File: src/rtl/uio_bus_arbiter.sv
// Purpose: shares the 8-bit uio pin bank between requesters A and B, one burst per grant.
// Latency: grant one cycle after a sampled request; ack is combinational; rvalid one cycle after a read beat.
// Backpressure: the owner throttles by dropping req (ends its burst); the non-owner waits for re-arbitration.
//
// Ports:
//   clk, rst_n             clock, asynchronous active-low reset
//   ena                    when low, IDLE issues no new grants (running bursts finish)
//   req_*/wr_*/wdata_*     per-requester request, direction (1 = drive pins) and write byte
//   gnt_*/ack_*/rvalid_*   per-requester ownership, beat completion, read data valid
//   rdata                  last captured read byte (shared)
//   uio_in/uio_out/uio_oe  pin bank
//   busy                   arbiter is not in IDLE
module uio_bus_arbiter #(
    parameter int TURNAROUND = 1,
    parameter int MAX_BURST  = 4
) (
    input  logic       clk,
    input  logic       rst_n,
    input  logic       ena,
    input  logic       req_a,
    input  logic       wr_a,
    input  logic [7:0] wdata_a,
    output logic       gnt_a,
    output logic       ack_a,
    output logic       rvalid_a,
    input  logic       req_b,
    input  logic       wr_b,
    input  logic [7:0] wdata_b,
    output logic       gnt_b,
    output logic       ack_b,
    output logic       rvalid_b,
    output logic [7:0] rdata,
    input  logic [7:0] uio_in,
    output logic [7:0] uio_out,
    output logic [7:0] uio_oe,
    output logic       busy
);

    localparam int CW = $clog2(MAX_BURST + 1);
    localparam int TW = (TURNAROUND > 1) ? $clog2(TURNAROUND) : 1;

    typedef logic [CW-1:0] cnt_t;
    typedef logic [TW-1:0] tcnt_t;
    typedef enum logic [1:0] {S_IDLE, S_OWN, S_TURN} state_t;

    state_t state, state_nxt;
    logic   owner, owner_nxt;          // 0 = A, 1 = B
    logic   dir, dir_nxt;              // latched at grant, 1 = drive pins
    logic   last_owner, last_nxt;
    cnt_t   cnt, cnt_nxt;
    tcnt_t  tcnt, tcnt_nxt;

    logic   own_req;
    logic   beat;
    logic   win;
    state_t exit_st;

    assign own_req = owner ? req_b : req_a;
    assign beat    = (state == S_OWN) && own_req;
    // Contention goes to whoever did not own the bus last; otherwise the lone requester.
    assign win     = (req_a && req_b) ? ~last_owner : req_b;
    // Only a driven burst needs idle cycles before anyone else may drive.
    assign exit_st = (dir && (TURNAROUND > 0)) ? S_TURN : S_IDLE;

    always_ff @(posedge clk or negedge rst_n) begin
        if (!rst_n) begin
            state      <= S_IDLE;
            owner      <= 1'b0;
            dir        <= 1'b0;
            last_owner <= 1'b1;
            cnt        <= '0;
            tcnt       <= '0;
        end else begin
            state      <= state_nxt;
            owner      <= owner_nxt;
            dir        <= dir_nxt;
            last_owner <= last_nxt;
            cnt        <= cnt_nxt;
            tcnt       <= tcnt_nxt;
        end
    end

    always_comb begin
        state_nxt = state;
        owner_nxt = owner;
        dir_nxt   = dir;
        last_nxt  = last_owner;
        cnt_nxt   = cnt;
        tcnt_nxt  = tcnt;
        case (state)
            S_IDLE: begin
                if (ena && (req_a || req_b)) begin
                    state_nxt = S_OWN;
                    owner_nxt = win;
                    dir_nxt   = win ? wr_b : wr_a;
                    last_nxt  = win;
                    cnt_nxt   = '0;
                end
            end
            S_OWN: begin
                if (!own_req) begin
                    state_nxt = exit_st;
                    tcnt_nxt  = '0;
                end else begin
                    cnt_nxt = cnt + cnt_t'(1);
                    if (cnt == cnt_t'(MAX_BURST - 1)) begin
                        state_nxt = exit_st;
                        tcnt_nxt  = '0;
                    end
                end
            end
            S_TURN: begin
                if (tcnt == tcnt_t'(TURNAROUND - 1)) begin
                    state_nxt = S_IDLE;
                end else begin
                    tcnt_nxt = tcnt + tcnt_t'(1);
                end
            end
            default: state_nxt = S_IDLE;
        endcase
    end

    // Read capture: the byte on the pins at the edge closing a read beat.
    always_ff @(posedge clk or negedge rst_n) begin
        if (!rst_n) begin
            rdata    <= '0;
            rvalid_a <= 1'b0;
            rvalid_b <= 1'b0;
        end else begin
            rvalid_a <= beat && !dir && !owner;
            rvalid_b <= beat && !dir &&  owner;
            if (beat && !dir) begin
                rdata <= uio_in;
            end
        end
    end

    // Pin-facing outputs depend on registered state only (plus owner wdata).
    always_comb begin
        gnt_a   = (state == S_OWN) && !owner;
        gnt_b   = (state == S_OWN) &&  owner;
        ack_a   = beat && !owner;
        ack_b   = beat &&  owner;
        busy    = (state != S_IDLE);
        uio_oe  = 8'h00;
        uio_out = 8'h00;
        if ((state == S_OWN) && dir) begin
            uio_oe  = 8'hFF;
            uio_out = owner ? wdata_b : wdata_a;
        end
    end

endmodule

File: config.mk
export PLATFORM = asap7
export DESIGN_NAME = uio_bus_arbiter
export DESIGN_NICKNAME = d
export VERILOG_FILES = /design/src/rtl/uio_bus_arbiter.sv
export SDC_FILE = /design/constraint.sdc
export NUM_CORES = 1
export LEC_CHECK = 0
export ABC_AREA = 1
export BUFFER_PORTS_ARGS = -buffer_cell BUFx2_ASAP7_75t_R
export CAP_MARGIN = 10
export CORE_MARGIN = 0.75
export CORE_UTILIZATION = 45
export CORNER = BC
export CTS_CLUSTER_DIAMETER = 30
export CTS_CLUSTER_SIZE = 10
export DETAILED_ROUTE_END_ITERATION = 10
export GPL_TIMING_DRIVEN = 0
export PLACE_DENSITY_LB_ADDON = 0.05
export SYNTH_ARGS = -nofsm -noshare
export SYNTH_HDL_FRONTEND = slang
export SYNTH_SLANG_ARGS = --single-unit
File: constraint.sdc
# times in ps, capacitances in fF
create_clock -name clk -period 255 [get_ports clk]
set_input_delay 38.25 -clock clk [delete_from_list [all_inputs] [get_ports clk]]
set_output_delay 38.25 -clock clk [all_outputs]
set_load 1 [all_outputs]
==> impl_metrics.tcl <==
set metrics [dict create \
    outcome "complete, no violations" \
    drive_above_1_share_pct 46.32 \
    power_frac_seq_pct 27.0 \
    cp_data_required_time_ps 217 \
    cts_sinks 18 \
    use_m4_pct 2.379 \
    final.period_utilization_pct 92.23 \
    wl_m3_um 169 \
    arrival_ps 197 \
    drt-initial-drc-count 3 \
    max_freq_ghz 4.252 \
    finalHoldViolCount 0 \
    maxCapViolCount 0 \
    numCtsBuffers 3 \
    fin_tns_setup_ps 0 \
    firstDrtPassIters 3 \
    synth_top_cell_by_area "DFFASRHQNx1" \
    coreArea_um2 39.23 \
    grt_util_m3_pct 16.52 \
    post_synth_main_area_contributors "DFFASRHQNx1, OAI21x1, AND2x2, INVx1, BUFx2" \
    grt-ovfl-total 0 \
    ys_warn_count 1 \
    grtUsagem2_pct 16.20 \
    ys_ff_latch 18 \
    synth-main-ff-cell "DFFASRHQNx1" \
    p_per_area_nw_per_um2 27120 \
    clk_transition_reported_paths_ps 23 \
    tightest_slew_ps 82.38 \
    wire_per_inst_um 1.292 \
    grtUsageTotal_pct 7.723 \
    internal-power_w 0.0003785 \
    syn-instance-count 149 \
    synth.top_cell.area_share_pct 37.56 \
    period_minus_slack_ps 235.2 \
    cts_hold_buf 0 \
    dpl_cell_area_um2 24.70 \
    syn-cell-area_um2 18.17 \
    io_pins 62 \
    clock_path_buffers 2 \
    vdd_drop_max_mv 6.279 \
    cts.htree.levels 1 \
    p_leak_nw 12.48 \
    drc 0 \
    whs_ps 8.277 \
    cts.repair.resized 0 \
    grt_max_degree 19 \
    postSynth.asyncResetShare_pct 100.0 \
    viasPerCell 5.184 \
    worstHoldPathType "primary input to asynchronous set/reset pin" \
    slew_headroom_pct 74.26 \
    final_nets 263 \
    wl_um 358 \
    rsz0062_at_grt "no" \
    yosysMostFrequentCell "INVx1" \
    portBuffers 61 \
    crit_type "flip-flop to primary output" \
    grt_pass1_vias 1469 \
    setup-violations-final 0 \
    die_area_um2 61.67 \
    synthToLayoutAreaGrowth_pct 38.12 \
    yosysUniqueCellTypes 20 \
    hpwl_um 298.3 \
    die_w_um 7.853 \
    row_count 23 \
    power_frac_comb_pct 63.2 \
    cts_tree "done" \
    clockPowerShare_pct 9.8 \
    diodes 0 \
    syn_area_per_cell_um2 0.1219 \
    slew_violations 0 \
    fin_skew_ps 2.483 \
    p_switching_w 0.0003020 \
    busiest_layer "M3" \
    synth_common_cells "INVx1, OAI21x1, AND2x2" \
    swShare_pct 44.38 \
    worst-path-max-fanout 17 \
    start_kind "flip-flop" \
    worst_r2r_path_depth 5 \
    globalplace.congestion 0.5553 \
    final_area_um2 25.09 \
    start_util_pct 46.30 \
    wl_m4_um 47 \
    fp.dieH_um 7.853 \
    wl_m2_um 119 \
    detail-route-antenna-nets 0 \
    ys_seq_area_share_pct 37.56 \
    vias 1436 \
    end_kind "primary output" \
    cts_root_buffer "BUFx2" \
    grt_pass1_wl_um 610 \
    postCtsSetupBuffers 0 \
    clock_latency_ps 33 \
]
## cells in the final DEF, fill, tap and decap left out
cell / instances
AO21x1: 9
TIEHIx1: 18
BUFx8: 1
INVx4: 1
AND2x2: 19
OAI21x1: 26
DFFASRHQNx1: 18
NOR2x1: 8
NAND2x1: 9
NAND2x2: 3
BUFx3: 1
AOI21x1: 5
INVx1: 28
BUFx6f: 1
BUFx2: 75
INVx3: 1
NOR2x2: 2
NAND3x1: 1
AND3x1: 2
INVx2: 1
OA21x2: 2
## cell type report
cell class,count,area (um2)
tie cells,18,0.7873
multi-input cells,86,8.821
plain buffers,13,1.035
flip-flops and latches,18,6.823
well taps,46,1.341
fillers,229,14.14
clock buffers,4,0.3937
inverters,31,1.443
repair buffers,61,4.447
## worst paths after layout
| path | from | end | slack, ps |
|---|---|---|---|
| hold reg to reg | last_owner$_DFFE_PN1P_ | last_owner$_DFFE_PN1P_ | 39 |
| setup / recovery | state[1]$_DFFE_PN0P_ | uio_out[5] | 20 |
| hold / removal | rst_n | cnt[1]$_DFFE_PN0P_ | 8 |
| setup reg to reg | state[0]$_DFFE_PN0P_ | rdata[0]$_DFFE_PN0P_ | 86 |
| min in group clk | uio_in[2] | rdata[2]$_DFFE_PN0P_ | 13 |
| max in group asynchronous | rst_n | last_owner$_DFFE_PN1P_ | 215 |
## registers in the layout (all words and copies together), names as in the netlist
name        flops
rvalid_b        1
dir             1
owner           1
cnt             3
rdata           8
last_owner      1
state           2
rvalid_a        1
## power by group through the flow
stage / sequential (W) / combinational (W) / clock, W
final: 0.000184 / 0.000430 / 0.0000668
after CTS: 0.000184 / 0.000434 / 0.0000682
after global routing: 0.000187 / 0.000455 / 0.0000713
after detailed placement: 0.000188 / 0.000434 / 0
after floorplan: 0.000185 / 0.000325 / 0
after global placement: 0.000187 / 0.000426 / 0
## cell families after synthesis
group	after synthesis	share of synthesized area, %
flops	18	37.56
other cells	1	0.2408
compound gates	42	25.36
simple gates	44	23.19
buf+inv	44	13.64
## critical path: stages (launching register included)
cell         delay (ps)
DFFASRHQNx1          54
NAND2x2              26
NOR2x1               40
AND2x2               27
BUFx2                14
## per-layer routing
metal | vias up | part of all wire, %
M6 | 0 | 0
M4 | 26 | 13
M7 | - | 0
M3 | 93 | 47
M5 | 0 | 6.1
M2 | 725 | 33
M1 | 592 | -
## stage by stage
| stage | power, W | setup slack (ps) | util (%) | std cells |
|---|---|---|---|---|
| final | 0.0006805 | 19.81 | 63.95 | 277 |
| after global routing | 0.0007131 | 10.42 | 63.95 | 277 |
| after CTS | 0.0006867 | 17.78 | 63.95 | 277 |
| after detailed placement | 0.0006215 | 57.66 | 62.95 | 273 |
| after global placement | 0.0006130 | 62.48 | 62.95 | 273 |
| after floorplan | 0.0005104 | 85.32 | - | 166 |
Note: power is estimated with default switching activity, not from simulation.
